### config.mk
export PLATFORM = asap7
export DESIGN_NAME = spi_shift_engine
export DESIGN_NICKNAME = d
export VERILOG_FILES = /design/src/rtl/spi_shift_engine.sv
export SDC_FILE = /design/constraint.sdc
export NUM_CORES = 1
export LEC_CHECK = 0
export BUFFER_PORTS_ARGS = -buffer_cell BUFx2_ASAP7_75t_R
export CAP_MARGIN = 0
export CORE_MARGIN = 0.5
export CORE_UTILIZATION = 42
export CORNER = WC
export DETAILED_ROUTE_END_ITERATION = 12
export PLACE_DENSITY = 0.74
export SLEW_MARGIN = 20
export SYNTH_ARGS = -nofsm -noshare
export SYNTH_HDL_FRONTEND = slang
export SYNTH_SLANG_ARGS = --single-unit
### constraint.sdc
# times in ps, capacitances in fF
create_clock -name i_clk -period 330 [get_ports i_clk]
set_input_delay 49.5 -clock i_clk [delete_from_list [all_inputs] [get_ports i_clk]]
set_output_delay 49.5 -clock i_clk [all_outputs]
set_load 2 [all_outputs]
### src/rtl/spi_shift_engine.sv
// rtl/spi_shift_engine.sv - mode-0 SPI shift engine driven by a divider tick
module spi_shift_engine #(
  parameter int WIDTH = 8
) (
  input  logic             i_clk,
  input  logic             i_rst_n,
  input  logic             i_tick,
  input  logic [WIDTH-1:0] i_data,
  input  logic             i_valid,
  output logic             o_ready,
  output logic [WIDTH-1:0] o_data,
  output logic             o_valid,
  output logic             o_busy,
  output logic             o_sclk,
  output logic             o_cs_n,
  output logic             o_mosi,
  input  logic             i_miso
);

  localparam int CNT_W = (WIDTH > 1) ? $clog2(WIDTH) : 1;
  localparam logic [CNT_W-1:0] LAST_BIT = CNT_W'(WIDTH - 1);

  typedef enum logic [2:0] {
    S_IDLE,
    S_SETUP,
    S_SHIFT,
    S_HOLD,
    S_GAP
  } state_t;

  state_t           r_state;
  state_t           w_state_nxt;
  logic [WIDTH-1:0] r_tx_sr;
  logic [WIDTH-1:0] w_tx_sr_nxt;
  logic [WIDTH-1:0] r_rx_sr;
  logic [WIDTH-1:0] w_rx_sr_nxt;
  logic [CNT_W-1:0] r_bit_cnt;
  logic [CNT_W-1:0] w_bit_cnt_nxt;
  logic             r_sclk;
  logic             w_sclk_nxt;
  logic             r_cs_n;
  logic             w_cs_n_nxt;
  logic             r_mosi;
  logic             w_mosi_nxt;
  logic [WIDTH-1:0] r_data;
  logic [WIDTH-1:0] w_data_nxt;
  logic             r_valid;
  logic             w_valid_nxt;

  // Shifted copy of the transmit register; its MSB is the next bit to drive.
  logic [WIDTH-1:0] w_tx_shl;
  logic [WIDTH-1:0] w_rx_shl;

  assign w_tx_shl = r_tx_sr << 1;
  assign w_rx_shl = {r_rx_sr[WIDTH-2:0], i_miso};

  // State and datapath registers; reset drops CS/SCLK without waiting for a clock.
  always_ff @(posedge i_clk or negedge i_rst_n) begin
    if (!i_rst_n) begin
      r_state   <= S_IDLE;
      r_tx_sr   <= '0;
      r_rx_sr   <= '0;
      r_bit_cnt <= '0;
      r_sclk    <= 1'b0;
      r_cs_n    <= 1'b1;
      r_mosi    <= 1'b0;
      r_data    <= '0;
      r_valid   <= 1'b0;
    end else begin
      r_state   <= w_state_nxt;
      r_tx_sr   <= w_tx_sr_nxt;
      r_rx_sr   <= w_rx_sr_nxt;
      r_bit_cnt <= w_bit_cnt_nxt;
      r_sclk    <= w_sclk_nxt;
      r_cs_n    <= w_cs_n_nxt;
      r_mosi    <= w_mosi_nxt;
      r_data    <= w_data_nxt;
      r_valid   <= w_valid_nxt;
    end
  end

  // Next-state logic: every non-idle step waits for a tick; idle ignores ticks.
  always_comb begin
    w_state_nxt   = r_state;
    w_tx_sr_nxt   = r_tx_sr;
    w_rx_sr_nxt   = r_rx_sr;
    w_bit_cnt_nxt = r_bit_cnt;
    w_sclk_nxt    = r_sclk;
    w_cs_n_nxt    = r_cs_n;
    w_mosi_nxt    = r_mosi;
    w_data_nxt    = r_data;
    w_valid_nxt   = 1'b0;
    case (r_state)
      S_IDLE: begin
        if (i_valid) begin
          w_tx_sr_nxt   = i_data;
          w_mosi_nxt    = i_data[WIDTH-1];
          w_cs_n_nxt    = 1'b0;
          w_bit_cnt_nxt = '0;
          w_state_nxt   = S_SETUP;
        end
      end
      S_SETUP: begin
        if (i_tick) begin
          w_sclk_nxt  = 1'b1;
          w_rx_sr_nxt = w_rx_shl;
          w_state_nxt = S_SHIFT;
        end
      end
      S_SHIFT: begin
        if (i_tick) begin
          if (!r_sclk) begin
            w_sclk_nxt  = 1'b1;
            w_rx_sr_nxt = w_rx_shl;
          end else begin
            w_sclk_nxt = 1'b0;
            if (r_bit_cnt == LAST_BIT) begin
              w_state_nxt = S_HOLD;
            end else begin
              w_bit_cnt_nxt = r_bit_cnt + CNT_W'(1);
              w_tx_sr_nxt   = w_tx_shl;
              w_mosi_nxt    = w_tx_shl[WIDTH-1];
            end
          end
        end
      end
      S_HOLD: begin
        if (i_tick) begin
          w_cs_n_nxt  = 1'b1;
          w_data_nxt  = r_rx_sr;
          w_valid_nxt = 1'b1;
          w_state_nxt = S_GAP;
        end
      end
      S_GAP: begin
        if (i_tick) begin
          w_state_nxt = S_IDLE;
        end
      end
      default: begin
        w_state_nxt = S_IDLE;
      end
    endcase
  end

  assign o_ready = (r_state == S_IDLE);
  assign o_busy  = (r_state != S_IDLE);
  assign o_data  = r_data;
  assign o_valid = r_valid;
  assign o_sclk  = r_sclk;
  assign o_cs_n  = r_cs_n;
  assign o_mosi  = r_mosi;

endmodule
## After elaboration in Yosys (flattened, before gate mapping)

Cells that the tools add are included.

| cells by class | value |
|---|---|
| add/sub/neg operators | 1 |
| multiply operators | 0 |
| divide/modulo/power cells | 0 |
| order comparisons | 0 |
| equal/unequal tests | 14 |
| shift-type cells | 0 |
| multiplexer cells | 35 |
| bitwise operators | 0 |
| reduce and logical (&&, ||, !) cells | 11 |

Operators by type and width:

| kind | count |
|---|---|
| two-way mux 3 bit | 11 |
| two-way mux 7 bit | 4 |
| two-way mux 8 bit | 3 |
| inequality test 2 bit, second input constant | 9 |
| one-hot mux 8 bit (2 select lines) | 1 |
| one-hot mux 3 bit (5 select lines) | 1 |
| one-hot mux 7 bit (2 select lines) | 1 |
| two-way mux 1 bit | 10 |
| AND reduction 7 bit | 1 |
| equality test 3 x 2 -> 1 bit, second input constant | 2 |
| equality test 3 bit, second input constant | 2 |
| one-hot mux 1 bit (2 select lines) | 3 |
| one-hot mux 3 bit (2 select lines) | 1 |
| AND reduction 3 bit | 2 |
| nonzero test 2 bit | 3 |
| AND reduction 5 bit | 1 |
| AND reduction 4 bit | 1 |
| adder 3 x 1 -> 3 bit, second input constant | 1 |
| equality test 3 x 1 -> 1 bit, second input constant | 1 |
| zero test 3 bit | 1 |
| nonzero test 3 bit | 1 |
| AND reduction 2 bit | 1 |

| word-level totals | value |
|---|---|
| register bits after elaboration | 33 |
| latch bits | 0 |
| bits in writable memories | 0 |
| memory bits (read-only) | 0 |
| input port bits | 13 |
| output and inout bits | 14 |
| word-level logic and storage cells | 70 |
| memories | 0 |

## Depth between registers and ports, before layout

Gate-level depths: netlist (run 1).

| logic depth | value |
|---|---|
| depth in word-level cells | 5 |
| depth in mapped cells | 6 |
| mapped depth without buffers | 4 |

## Least setup slack after synthesis (run 1)

OpenSTA, ideal clock, no wires.

| timing | value |
|---|---|
| path type | register to register |
| from | reg r_state[0] |
| to | reg r_rx_sr[0] |
| library setup time | 34.6 ps |
| arrival time | 330.0 ps |
| data required time | 295.4 ps |
| path slack | -34.6 ps |
| stages on the path, launching flop included | 6 |
| buffers on the path | 1 |
| clock period less this slack | 364.6 ps |
| cell sequence | DFFASRHQNx1 -> INVx2 -> OR3x1 -> BUFx3 -> AOI21x1 -> OA21x2 |

| on the way | value |
|---|---|
| cells in the longest elaborated chain, start to end | 3 |
| elaborated cells on any way between the ends | 8 |
| classes of those cells | eq/ne: 5; mux: 1; reduce/logical: 2 |

RTL lines:

| element | line | text |
|---|---|---|
| start: declaration | 31 | `state_t r_state;` |
| start signal: assignment | 70 | `r_state <= w_state_nxt;` |
| equality test 3 x 2 -> 1 bit / equality test 3 x 1 -> 1 bit (equally long branches) | 93 | `case (r_state)` |
| inequality test 2 bit (no source line) / nonzero test 2 bit (equally long branches) | - |  |
| AND reduction 4 bit (no source line) | - |  |
| end signal: assignment | 72 | `r_rx_sr <= w_rx_sr_nxt;` |
| end: declaration | 35 | `logic [WIDTH-1:0] r_rx_sr;` |

Several ways; a longest one is shown, not always the timed one.
A chain may end at the register's enable or synchronous reset.

## Final worst setup path (run 1)

| timing | value |
|---|---|
| from | reg r_state[1] |
| to | reg r_data[1], in the netlist o_data[1] |

| on the way | value |
|---|---|
| cells in the longest elaborated chain, start to end | 2 |

RTL lines:

| element | line | text |
|---|---|---|
| equality test 3 x 2 -> 1 bit | 93 |  |
| AND reduction 2 bit (no source line) | - |  |
| end signal: assignment | 77 | `r_data <= w_data_nxt;` |
| end: declaration | 45 | `logic [WIDTH-1:0] r_data;` |

No other way between the ends.

==> results.sh, run 1 <==
export IMPL_largest_net_degree_at_the_start_of_global_routing=20
export IMPL_critical_path_peak_fanout=6
export IMPL_tritoncts_num_sinks=33
export IMPL_grt_pass1_wl_um=707
export IMPL_synth_flop_cell="DFFASRHQNx1_ASAP7_75t_R"
export IMPL_placed_cell_area_um2=30.6
export IMPL_firstDrtPassIters=4
export IMPL_synth_most_common_cell="DFFASRHQNx1_ASAP7_75t_R"
export IMPL_layout_worst_path_cycle_share_pct=108
export IMPL_fp_dieH_um=8.70
export IMPL_diodes=0
export IMPL_path_category_of_the_worst_min_delay_check="in -> async"
export IMPL_drt_wl_total_um=440
export IMPL_synth_common_cells="DFFASRHQNx1_ASAP7_75t_R (33), INVx1_ASAP7_75t_R (31), OA21x2_ASAP7_75t_R (19), NAND2x1_ASAP7_75t_R (11), AO211x2_ASAP7_75t_R (8)"
export IMPL_asyncSetResetFlopFracSynth_pct=100
export IMPL_routed_wl_m4_um=41
export IMPL_maxClockFrequency_ghz=2.81
export IMPL_io_buffers=26
export IMPL_clkLatencyLatePin_ps=75
export IMPL_slew_viol_final=0
export IMPL_std_cell_rows=28
export IMPL_final_period_minus_worst_setup_slack_ps=356
export IMPL_p_leak_uw=0.329
export IMPL_grt_util_all_layers_pct=7.49
export IMPL_critPathSlowestCell="DFFASRHQNx1_ASAP7_75t_R"
export IMPL_initialDrtViolationCount=24
export IMPL_timing_slew_headroom_pct=57.0
export IMPL_worst_r2r_path_depth=6
export IMPL_outcome="complete, but fails checks"
export IMPL_violations="setup timing"
export IMPL_final_cell_count_no_fill=307
export IMPL_drive_above_1_share_pct=48.6
export IMPL_crit_top_cell="BUFx6f_ASAP7_75t_R"
export IMPL_gp_congestion=0.497
export IMPL_detail_route_vias_per_cell=5.79
export IMPL_timing_final_hold_violations=0
export IMPL_skew_ps=7.08
export IMPL_drtAntennaViolNets=0
export IMPL_fp_dieArea_um2=75.6
export IMPL_syn_inst=157
export IMPL_grt_overflow=0
export IMPL_yosys_warnings=1
export IMPL_core_region_area_um2=57.6
export IMPL_cp_cell_instances="BUFx6f, BUFx6f, INVx3, AND4x2, BUFx6f, OA21x2"
export IMPL_power_per_cell_area_nw_per_um2=15600
export IMPL_crit_arrival_ps=403
export IMPL_synth_lib_cells_used_distinct=31
export IMPL_finalInstanceArea_um2=33.5
export IMPL_drc=0
export IMPL_critPathMaxStageDelay_ps=108
export IMPL_yosysTopAreaCell="DFFASRHQNx1_ASAP7_75t_R"
export IMPL_synth_top_cells_by_area="DFFASRHQNx1_ASAP7_75t_R (50%), OA21x2_ASAP7_75t_R (7.8%), AO211x2_ASAP7_75t_R (7.5%)"
export IMPL_rsz_0062_raised_after_global_routing="true"
export IMPL_num_io_pins=27
export IMPL_root_buffer="BUFx2_ASAP7_75t_R"
export IMPL_route_detailed_wl_per_inst_um=1.43
export IMPL_routedLengthm2_um=168
export IMPL_setup_worst_path_class="reg -> reg"
export IMPL_cts_buffers_inserted=5
export IMPL_clk_path_buf_depth=2
export IMPL_finalWorstSetupSlack_ps=-26.4
export IMPL_placedCellCount=283
export IMPL_number_of_storage_elements_in_the_synthesis_netlist=33
export IMPL_peakVddDrop_mv=3.57
export IMPL_final_net_count=263
export IMPL_post_synth_top_area_fraction_pct=50.3
export IMPL_htree_levels=2
export IMPL_synth_area_um2=24.9
export IMPL_tritoncts="built"
export IMPL_utilization_pct=58.2
export IMPL_cts_reportedPaths_clkPinSlew_ps=47
export IMPL_detailed_place_hpwl_um=305
export IMPL_setup_worst_path_start_class="flip-flop"
export IMPL_num_vias=1776
export IMPL_die_w_um=8.70
export IMPL_cp_required_ps=377
export IMPL_max_slew_worst_pin_slew_ps=137
export IMPL_syn_mean_instance_area_um2=0.159
export IMPL_seq_total_area_yosys_pct=50.3
export IMPL_grt_pass1_vias=1600
export IMPL_drv_max_cap_violation_count=0
export IMPL_end_kind="flip-flop"
export IMPL_synthToLayoutAreaGrowth_pct=34.6
export IMPL_starting_density_of_the_core_pct=43.2
export IMPL_m3_length_um=216
export IMPL_finalSetupViolations=32
critical path, delay by kind of cell (launching register included):
family	cells	cell delay, ps
flops	1	108
buf+inv	4	121
compound gates	1	31
simple gates	1	66
per-layer routing:
| metal | share of wire, % | GRT usage (%) |
|---|---|---|
| M2 | 38 | 16.9 |
| M3 | 49 | 14.6 |
| M4 | 9.3 | 2.28 |
| M5 | 3.2 | 2.94 |
| M6 | 0 | 0 |
| M7 | 0 | 0 |
placed cells by master (no fill, tap or decap), types with 3 or more instances in the layout:
cell                      n
NAND2x1_ASAP7_75t_R      11
OA211x2_ASAP7_75t_R       3
INVx1_ASAP7_75t_R        30
BUFx2_ASAP7_75t_R        48
AO21x1_ASAP7_75t_R        4
BUFx6f_ASAP7_75t_R        9
DFFASRHQNx1_ASAP7_75t_R  33
OA222x2_ASAP7_75t_R       7
BUFx3_ASAP7_75t_R        11
NOR2x1_ASAP7_75t_R        4
TIEHIx1_ASAP7_75t_R      33
AO211x2_ASAP7_75t_R       8
OR3x1_ASAP7_75t_R         3
INVx2_ASAP7_75t_R         3
OA21x2_ASAP7_75t_R       19
what timing repair did:
item / CTS / global route
resized for setup: 17 / 5
setup buffers: 8 / 2
endpoints found under the hold margin: 18 / 0
setup endpoints to repair: 30 / 34
hold buffers: 2 / 0
pin swaps: 19 / 7
gates cloned: 3 / 2
registers in the layout, indices dropped and copies added, names as in the netlist:
signal and flops:
o_mosi 1, o_valid 1, r_state 3, o_sclk 1, o_data 8, r_rx_sr 8
r_tx_sr 7, r_bit_cnt 3, o_cs_n 1
kinds of logic after synthesis:
kind of cell,count (synthesis),share of synthesized area (%)
other,1,0.176
buffers and inverters,44,10.5
AOI/OAI and AO/OA,47,26.5
DFF,33,50.3
and+or+nand+nor,32,12.5
final cells by class:
type                       count  area, um2
sequential                    33       12.5
timing repair buffer          62       5.34
fill                         323       24.1
inverter                      34       1.56
tap                           56       1.63
multi-input combinational     81       10.2
tie                           33       1.44
clock buffer                   8      0.846
path summary, 6_finish.rpt:
check                           start          to  slack, ps
hold / removal                i_rst_n   o_data[6]          4
min in group i_clk          i_data[5]  r_tx_sr[5]          9
max in group asynchronous     i_rst_n  r_tx_sr[5]        205
setup / recovery           r_state[1]   o_data[1]        -26
setup reg to reg           r_state[1]   o_data[1]        -26
hold reg to reg            r_tx_sr[0]  r_tx_sr[0]         82
power by group:
part / switching [uW] / internal, uW / total, uW
Combinational: 131 / 149 / 280
Clock: 29.7 / 34.2 / 63.9
Sequential: 21.4 / 156 / 178
stage by stage:
stage	power (uW)	setup slack (ps)	hold slack (ps)	setup TNS [ps]
floorplan	371	-28.1	6.66	-412
detailed placement	421	-16.1	76.2	-204
CTS	514	-23.9	4.40	-507
global route	540	-33.0	1.28	-763
global placement	417	-12.5	75.1	-164
finish	521	-26.4	4.04	-535
Note: power is estimated with default switching activity, not from simulation.
==> run 2, diff against run 1 <==
CORE_MARGIN = not set   (was 0.5)
==> run 2 against run 1 <==
The run still ends with setup timing unresolved. Flip-flop and latch count is the same. Clock power grew 0.9%. Clock-buffer cell count is the same. Cell area grew 1.2%. Largest power group unchanged. Largest cell class unchanged. Register-to-register slack gained 5 ps. Final cell count grew 0.33%.
==> results.sh, run 2 (synthesis results as in run 1) <==
export IMPL_outcome="complete, but fails checks"
export IMPL_violations="setup timing"
export IMPL_rsz_0062_raised_after_global_routing="true"
export IMPL_synthToLayoutAreaGrowth_pct=36.1
export IMPL_layout_worst_path_cycle_share_pct=106
export IMPL_p_leak_uw=0.336
export IMPL_layout_cells_most_common_list="BUFx2_ASAP7_75t_R (46), DFFASRHQNx1_ASAP7_75t_R (33), TIEHIx1_ASAP7_75t_R (33)"
export IMPL_finalSetupViolations=26
export IMPL_critPathSlowestCell="DFFASRHQNx1_ASAP7_75t_R"
export IMPL_tritoncts_num_sinks=33
export IMPL_drtAntennaViolNets=0
export IMPL_firstDrtPassIters=3
export IMPL_netSwitchingFraction_pct=35.0
export IMPL_place_ws_ps=-16.9
export IMPL_crit_arrival_ps=399
export IMPL_r2r_end="r_bit_cnt[0]"
export IMPL_worst_r2r_path_depth=5
export IMPL_critical_path_top_delay_family="compound AO/OA/AOI/OAI gates"
export IMPL_cp_depth=5
export IMPL_starting_density_of_the_core_pct=42.9
export IMPL_num_vias=1781
export IMPL_final_net_count=264
export IMPL_largest_net_degree_at_the_start_of_global_routing=23
export IMPL_tritoncts="built"
export IMPL_core_region_area_um2=58.0
export IMPL_path_category_of_the_worst_min_delay_check="in -> async"
export IMPL_peakVddDrop_mv=3.53
export IMPL_timing_critical_path_to="r_bit_cnt[0]"
export IMPL_clk_path_buf_depth=2
export IMPL_fp_dieArea_um2=94.0
export IMPL_grt_pass1_vias=1673
export IMPL_internal_power_uw=347
export IMPL_end_kind="flip-flop"
export IMPL_drt_wl_total_um=454
export IMPL_io_buffers=26
export IMPL_setup_worst_path_start="r_state[1]"
export IMPL_drive_above_1_share_pct=49.6
export IMPL_seq_power_share_pct=33.2
export IMPL_total_switching_power_uw=187
export IMPL_detailed_place_hpwl_um=318
export IMPL_gp_congestion=0.518
export IMPL_fp_dieH_um=9.70
export IMPL_power_per_cell_area_nw_per_um2=15700
export IMPL_initialDrtViolationCount=18
export IMPL_cp_buffers_inverters=1
export IMPL_cts_reportedPaths_clkPinSlew_ps=50
export IMPL_die_w_um=9.70
export IMPL_grt_util_all_layers_pct=6.17
export IMPL_cp_cell_instances="BUFx6f, OR4x1, OA211x2, NOR2x1, AO21x2"
export IMPL_grt_overflow=0
export IMPL_rr_startpoint="r_state[1]"
export IMPL_r2r_setup_slack_ps=-21
export IMPL_maxClockFrequency_ghz=2.85
export IMPL_cp_required_ps=378
export IMPL_finalWorstSetupSlack_ps=-21.3
export IMPL_max_slew_worst_pin_slew_ps=149
export IMPL_num_io_pins=27
export IMPL_critPathMaxStageDelay_ps=101
export IMPL_power_frac_clock_pct=12.1
export IMPL_clkLatencyLatePin_ps=76
export IMPL_cts_buffers_inserted=5
export IMPL_utilization_pct=58.5
export IMPL_drc=0
export IMPL_slew_viol_final=0
export IMPL_critical_path_peak_fanout=7
export IMPL_grt_pass1_wl_um=765
export IMPL_diodes=0
export IMPL_htree_levels=2
export IMPL_final_period_minus_worst_setup_slack_ps=351
export IMPL_final_common_cell="BUFx2_ASAP7_75t_R"
export IMPL_root_buffer="BUFx2_ASAP7_75t_R"
export IMPL_p_comb_share_pct=54.7
export IMPL_setup_worst_path_start_class="flip-flop"
export IMPL_std_cell_rows=28
export IMPL_drv_max_cap_violation_count=0
export IMPL_timing_slew_headroom_pct=53.4
export IMPL_timing_final_hold_violations=0
export IMPL_setup_worst_path_class="reg -> reg"
export IMPL_detail_route_vias_per_cell=5.78
export IMPL_route_detailed_wl_per_inst_um=1.47
export IMPL_skew_ps=7.78
[run 2: worst min-delay path by stage]
stage	startpoint	to	slack, ps	cells after the start
after floorplan	i_rst_n	o_cs_n	7	0
after global placement	i_rst_n	o_data[6]	80	1
after detailed placement	i_rst_n	o_data[6]	81	1
after CTS	i_data[2]	r_tx_sr[2]	8	2
after global routing	i_data[2]	r_tx_sr[2]	3	2
final	i_rst_n	o_data[4]	7	2
[run 2: what timing repair did]
item | CTS | global route
setup buffers | 10 | 3
pin swaps | 12 | 13
gates cloned | 4 | 0
hold buffers | 2 | 0
resized for setup | 25 | 5
endpoints found under the hold margin | 21 | 0
endpoints found under the setup margin | 30 | 33
[run 2: power by group through the flow]
| stage | Combinational [uW] | Sequential, uW | Clock (uW) |
|---|---|---|---|
| after floorplan | 189 | 182 | 0 |
| final | 292 | 177 | 64.5 |
| after CTS | 282 | 177 | 64.8 |
| after detailed placement | 235 | 183 | 0 |
| after global placement | 233 | 182 | 0 |
| after global routing | 305 | 180 | 67.3 |
[run 2: per-stage QoR]
step / area, um2 / hold slack (ps) / TNS [ps] / power (uW) / std cells
after floorplan: 26.5 / 6.66 / -412 / 371 / 189
after global placement: 30.5 / 80.2 / -155 / 415 / 281
after detailed placement: 30.5 / 80.7 / -241 / 418 / 281
after CTS: 33.5 / 7.77 / -264 / 524 / 305
after global routing: 33.9 / 2.60 / -513 / 552 / 308
final: 33.9 / 6.52 / -261 / 534 / 308
[run 2: layout make-up]
type | count | area, um2
inverters | 34 | 1.57
clock buffers | 8 | 0.846
multi-input cells | 81 | 10.3
well taps | 56 | 1.63
tie cells | 33 | 1.44
fillers | 288 | 24.1
repair buffers | 63 | 5.60
flip-flops and latches | 33 | 12.5
[run 2: per-layer routing]
layer	vias to the layer above	global-route usage (%)	wire length, um
M6	0	0	0
M5	0	2.55	20
M7	-	0	0
M1	684	-	-
M2	970	13.3	168
M3	102	12.6	229
M4	25	1.60	36
==> run 3, diff against run 2 <==
ABC_AREA = 1   (was not set)
CORE_MARGIN = 3   (was not set)
==> run 3 against run 2 <==
Synthesized cell count grew 24%. The run still ends with setup timing unresolved. Combinational power grew 38%. Largest cell class is now multi-input combinational cells. Utilization grew 2.6 points.
==> results.sh, run 3 <==
export IMPL_outcome="complete, but fails checks"
export IMPL_violations="setup timing"
export IMPL_setup_worst_path_start_class="flip-flop"
export IMPL_grt_pass1_vias=1906
export IMPL_detail_route_vias_per_cell=5.55
export IMPL_grt_overflow=0
export IMPL_firstDrtPassIters=2
export IMPL_grt_pass1_wl_um=935
export IMPL_diodes=0
export IMPL_worst_hold_path_num_cells=4
export IMPL_end_kind="flip-flop"
export IMPL_finalSetupViolations=34
export IMPL_largest_net_degree_at_the_start_of_global_routing=17
export IMPL_io_buffers=26
export IMPL_seq_total_area_yosys_pct=43.8
export IMPL_setup_worst_path_class="reg -> reg"
export IMPL_tns_ps=-1066
export IMPL_global_route_peak_usage_layer="M2"
export IMPL_finalHoldWorstSlack_ps=14.0
export IMPL_peakVddDrop_mv=3.94
export IMPL_htree_levels=2
export IMPL_std_cell_rows=29
export IMPL_ff_latch_area_um2=12.5
export IMPL_worst_r2r_path_depth=8
export IMPL_syn_inst=195
export IMPL_min_to="r_tx_sr[6]"
export IMPL_synth_lib_cells_used_distinct=25
export IMPL_setup_worst_path_start="r_state[1]"
export IMPL_detailed_place_hpwl_um=418
export IMPL_root_buffer="BUFx2_ASAP7_75t_R"
export IMPL_crit_arrival_ps=431
export IMPL_core_region_area_um2=64.3
export IMPL_layout_cells_most_common_list="BUFx2_ASAP7_75t_R (53), INVx1_ASAP7_75t_R (33), DFFASRHQNx1_ASAP7_75t_R (33), TIEHIx1_ASAP7_75t_R (33), OAI21x1_ASAP7_75t_R (24)"
export IMPL_final_net_count=320
export IMPL_grt_m4_usage_pct=2.13
export IMPL_clk_path_buf_depth=2
export IMPL_timing_final_hold_violations=0
export IMPL_cts_reportedPaths_clkPinSlew_ps=53
export IMPL_cts_buffers_inserted=5
export IMPL_drtAntennaViolNets=0
export IMPL_fp_dieH_um=14.2
export IMPL_critical_path_peak_fanout=6
export IMPL_yosys_warnings=1
export IMPL_multi_input_comb_area_um2=13.3
export IMPL_synth_flop_cell="DFFASRHQNx1_ASAP7_75t_R"
export IMPL_maxClockFrequency_ghz=2.62
export IMPL_synth_common_cells="INVx1_ASAP7_75t_R (34), DFFASRHQNx1_ASAP7_75t_R (33), OAI21x1_ASAP7_75t_R (24), NOR2x1_ASAP7_75t_R (23), NAND2x1_ASAP7_75t_R (20)"
export IMPL_max_slew_worst_pin_slew_ps=102
export IMPL_fp_dieArea_um2=203
export IMPL_layout_worst_path_cycle_share_pct=116
export IMPL_use_m3_pct=6.74
export IMPL_r2r_end="r_rx_sr[2]"
export IMPL_route_detailed_wl_per_inst_um=1.62
export IMPL_starting_density_of_the_core_pct=44.4
export IMPL_syn_mean_instance_area_um2=0.146
export IMPL_rr_startpoint="r_state[1]"
export IMPL_tritoncts="built"
export IMPL_synth_most_common_cell="INVx1_ASAP7_75t_R"
export IMPL_drt_wl_total_um=594
export IMPL_die_w_um=14.2
export IMPL_final_common_cell="BUFx2_ASAP7_75t_R"
export IMPL_gp_congestion=0.516
export IMPL_rsz_0062_raised_after_global_routing="true"
export IMPL_tritoncts_num_sinks=33
export IMPL_num_io_pins=27
export IMPL_synth_area_um2=28.5
export IMPL_timing_slew_headroom_pct=68.3
export IMPL_finalWorstSetupSlack_ps=-51.8
export IMPL_yosysTopAreaCell="DFFASRHQNx1_ASAP7_75t_R"
export IMPL_power_per_cell_area_nw_per_um2=15800
export IMPL_skew_ps=7.64
export IMPL_final_period_minus_worst_setup_slack_ps=382
export IMPL_worst_hold_startpoint="i_data[6]"
export IMPL_asyncSetResetFlopFracSynth_pct=100
export IMPL_use_m2_pct=7.95
export IMPL_p_leak_uw=0.402
export IMPL_r2r_setup_slack_ps=-52
export IMPL_synthToLayoutAreaGrowth_pct=37.5
export IMPL_synth_top_cells_by_area="DFFASRHQNx1_ASAP7_75t_R (44%), OAI21x1_ASAP7_75t_R (9.8%), NOR2x1_ASAP7_75t_R (7.0%)"
export IMPL_num_vias=2031
export IMPL_slew_viol_final=0
export IMPL_post_synth_top_area_fraction_pct=43.8
export IMPL_grt_util_all_layers_pct=3.62
export IMPL_drv_max_cap_violation_count=0
export IMPL_path_category_of_the_worst_min_delay_check="in -> reg"
export IMPL_drive_above_1_share_pct=34.7
export IMPL_cp_required_ps=379
export IMPL_fillerInstances=325
export IMPL_drc=0
export IMPL_initialDrtViolationCount=15
export IMPL_clkLatencyLatePin_ps=78
export IMPL_number_of_storage_elements_in_the_synthesis_netlist=33
==> run 3: cell types whose count changed in the layout (fill, tap and decap cells not counted), moves of 7 or more <==
cell / previous run / this run
BUFx6f_ASAP7_75t_R: 8 / 17
BUFx2_ASAP7_75t_R: 46 / 53
NAND2x1_ASAP7_75t_R: 9 / 20
OA21x2_ASAP7_75t_R: 19 / 0
NOR2x1_ASAP7_75t_R: 4 / 20
AO21x1_ASAP7_75t_R: 4 / 16
OAI21x1_ASAP7_75t_R: 1 / 24
AO211x2_ASAP7_75t_R: 8 / 0
OA222x2_ASAP7_75t_R: 7 / 0
NAND3x1_ASAP7_75t_R: 0 / 9
==> run 3: repair_timing <==
item                       4_1_cts  5_1_grt
cloned                           4        1
hold buffers                     4        0
gates resized for setup         17       12
hold endpoints to repair        11        0
pin swaps                       27       12
setup buffers                   14        4
setup endpoints to repair       26       35
==> run 3: stage by stage <==
stage / worst slack, ps / utilization (%) / instances / total power [uW] / area, um2
floorplan: -34.8 / - / 227 / 430 / 30.3
global placement: -15.2 / 54.7 / 332 / 492 / 35.1
detailed placement: -19.9 / 54.7 / 332 / 497 / 35.1
CTS: -38.6 / 59.6 / 361 / 602 / 38.3
global route: -63.5 / 61.1 / 366 / 648 / 39.2
finish: -51.8 / 61.1 / 366 / 621 / 39.2
==> run 3: area by class of cell <==
class | count | share of cell area (%)
clock buffer | 7 | 1.56
sequential | 33 | 31.9
inverter | 37 | 4.72
clock inverter | 1 | 0.186
tie | 33 | 3.68
timing repair buffer | 80 | 19.6
tap | 58 | 4.31
multi-input combinational | 116 | 34.0
timing repair inverter | 1 | 0.149
==> run 3: kinds of logic after synthesis <==
kind of cell           Yosys count  share of synthesized area (%)
and+or+nand+nor                 65                           25.6
buffers and inverters           46                           11.1
DFF                             33                           43.8
AOI/OAI and AO/OA               50                           19.3
other                            1                          0.153
==> run 3: worst max path at each step <==
stage                     cells after the start  slack, ps          to
after floorplan                               8        -35  r_rx_sr[0]
after global placement                        7        -15  r_rx_sr[1]
after detailed placement                      6        -20  r_tx_sr[5]
after CTS                                     8        -39  r_tx_sr[3]
after global routing                          8        -64  r_rx_sr[2]
final                                         8        -52  r_rx_sr[2]
==> run 3: routing by layer <==
layer,vias to the layer above,routed length (um)
M4,16,85
M6,0,0
M3,98,272
M1,796,-
M7,-,0
M2,1121,225
M5,0,11
==> run 3: worst max-delay path: stages (launching register included) <==
cell                     delay, ps
DFFASRHQNx1_ASAP7_75t_R        105
BUFx6f_ASAP7_75t_R              41
BUFx2_ASAP7_75t_R               33
NAND3x1_ASAP7_75t_R             26
AOI21x1_ASAP7_75t_R             35
BUFx6f_ASAP7_75t_R              38
NAND2x2_ASAP7_75t_R             30
NAND2x1_ASAP7_75t_R             23
NAND2x1_ASAP7_75t_R             21
==> run 3: power by group <==
part           switching (uW)  leakage, uW  internal (uW)  total, uW
registers                21.1       0.0706            141        163
logic                     216        0.321            186        403
clock network            32.2       0.0100           23.4       55.6
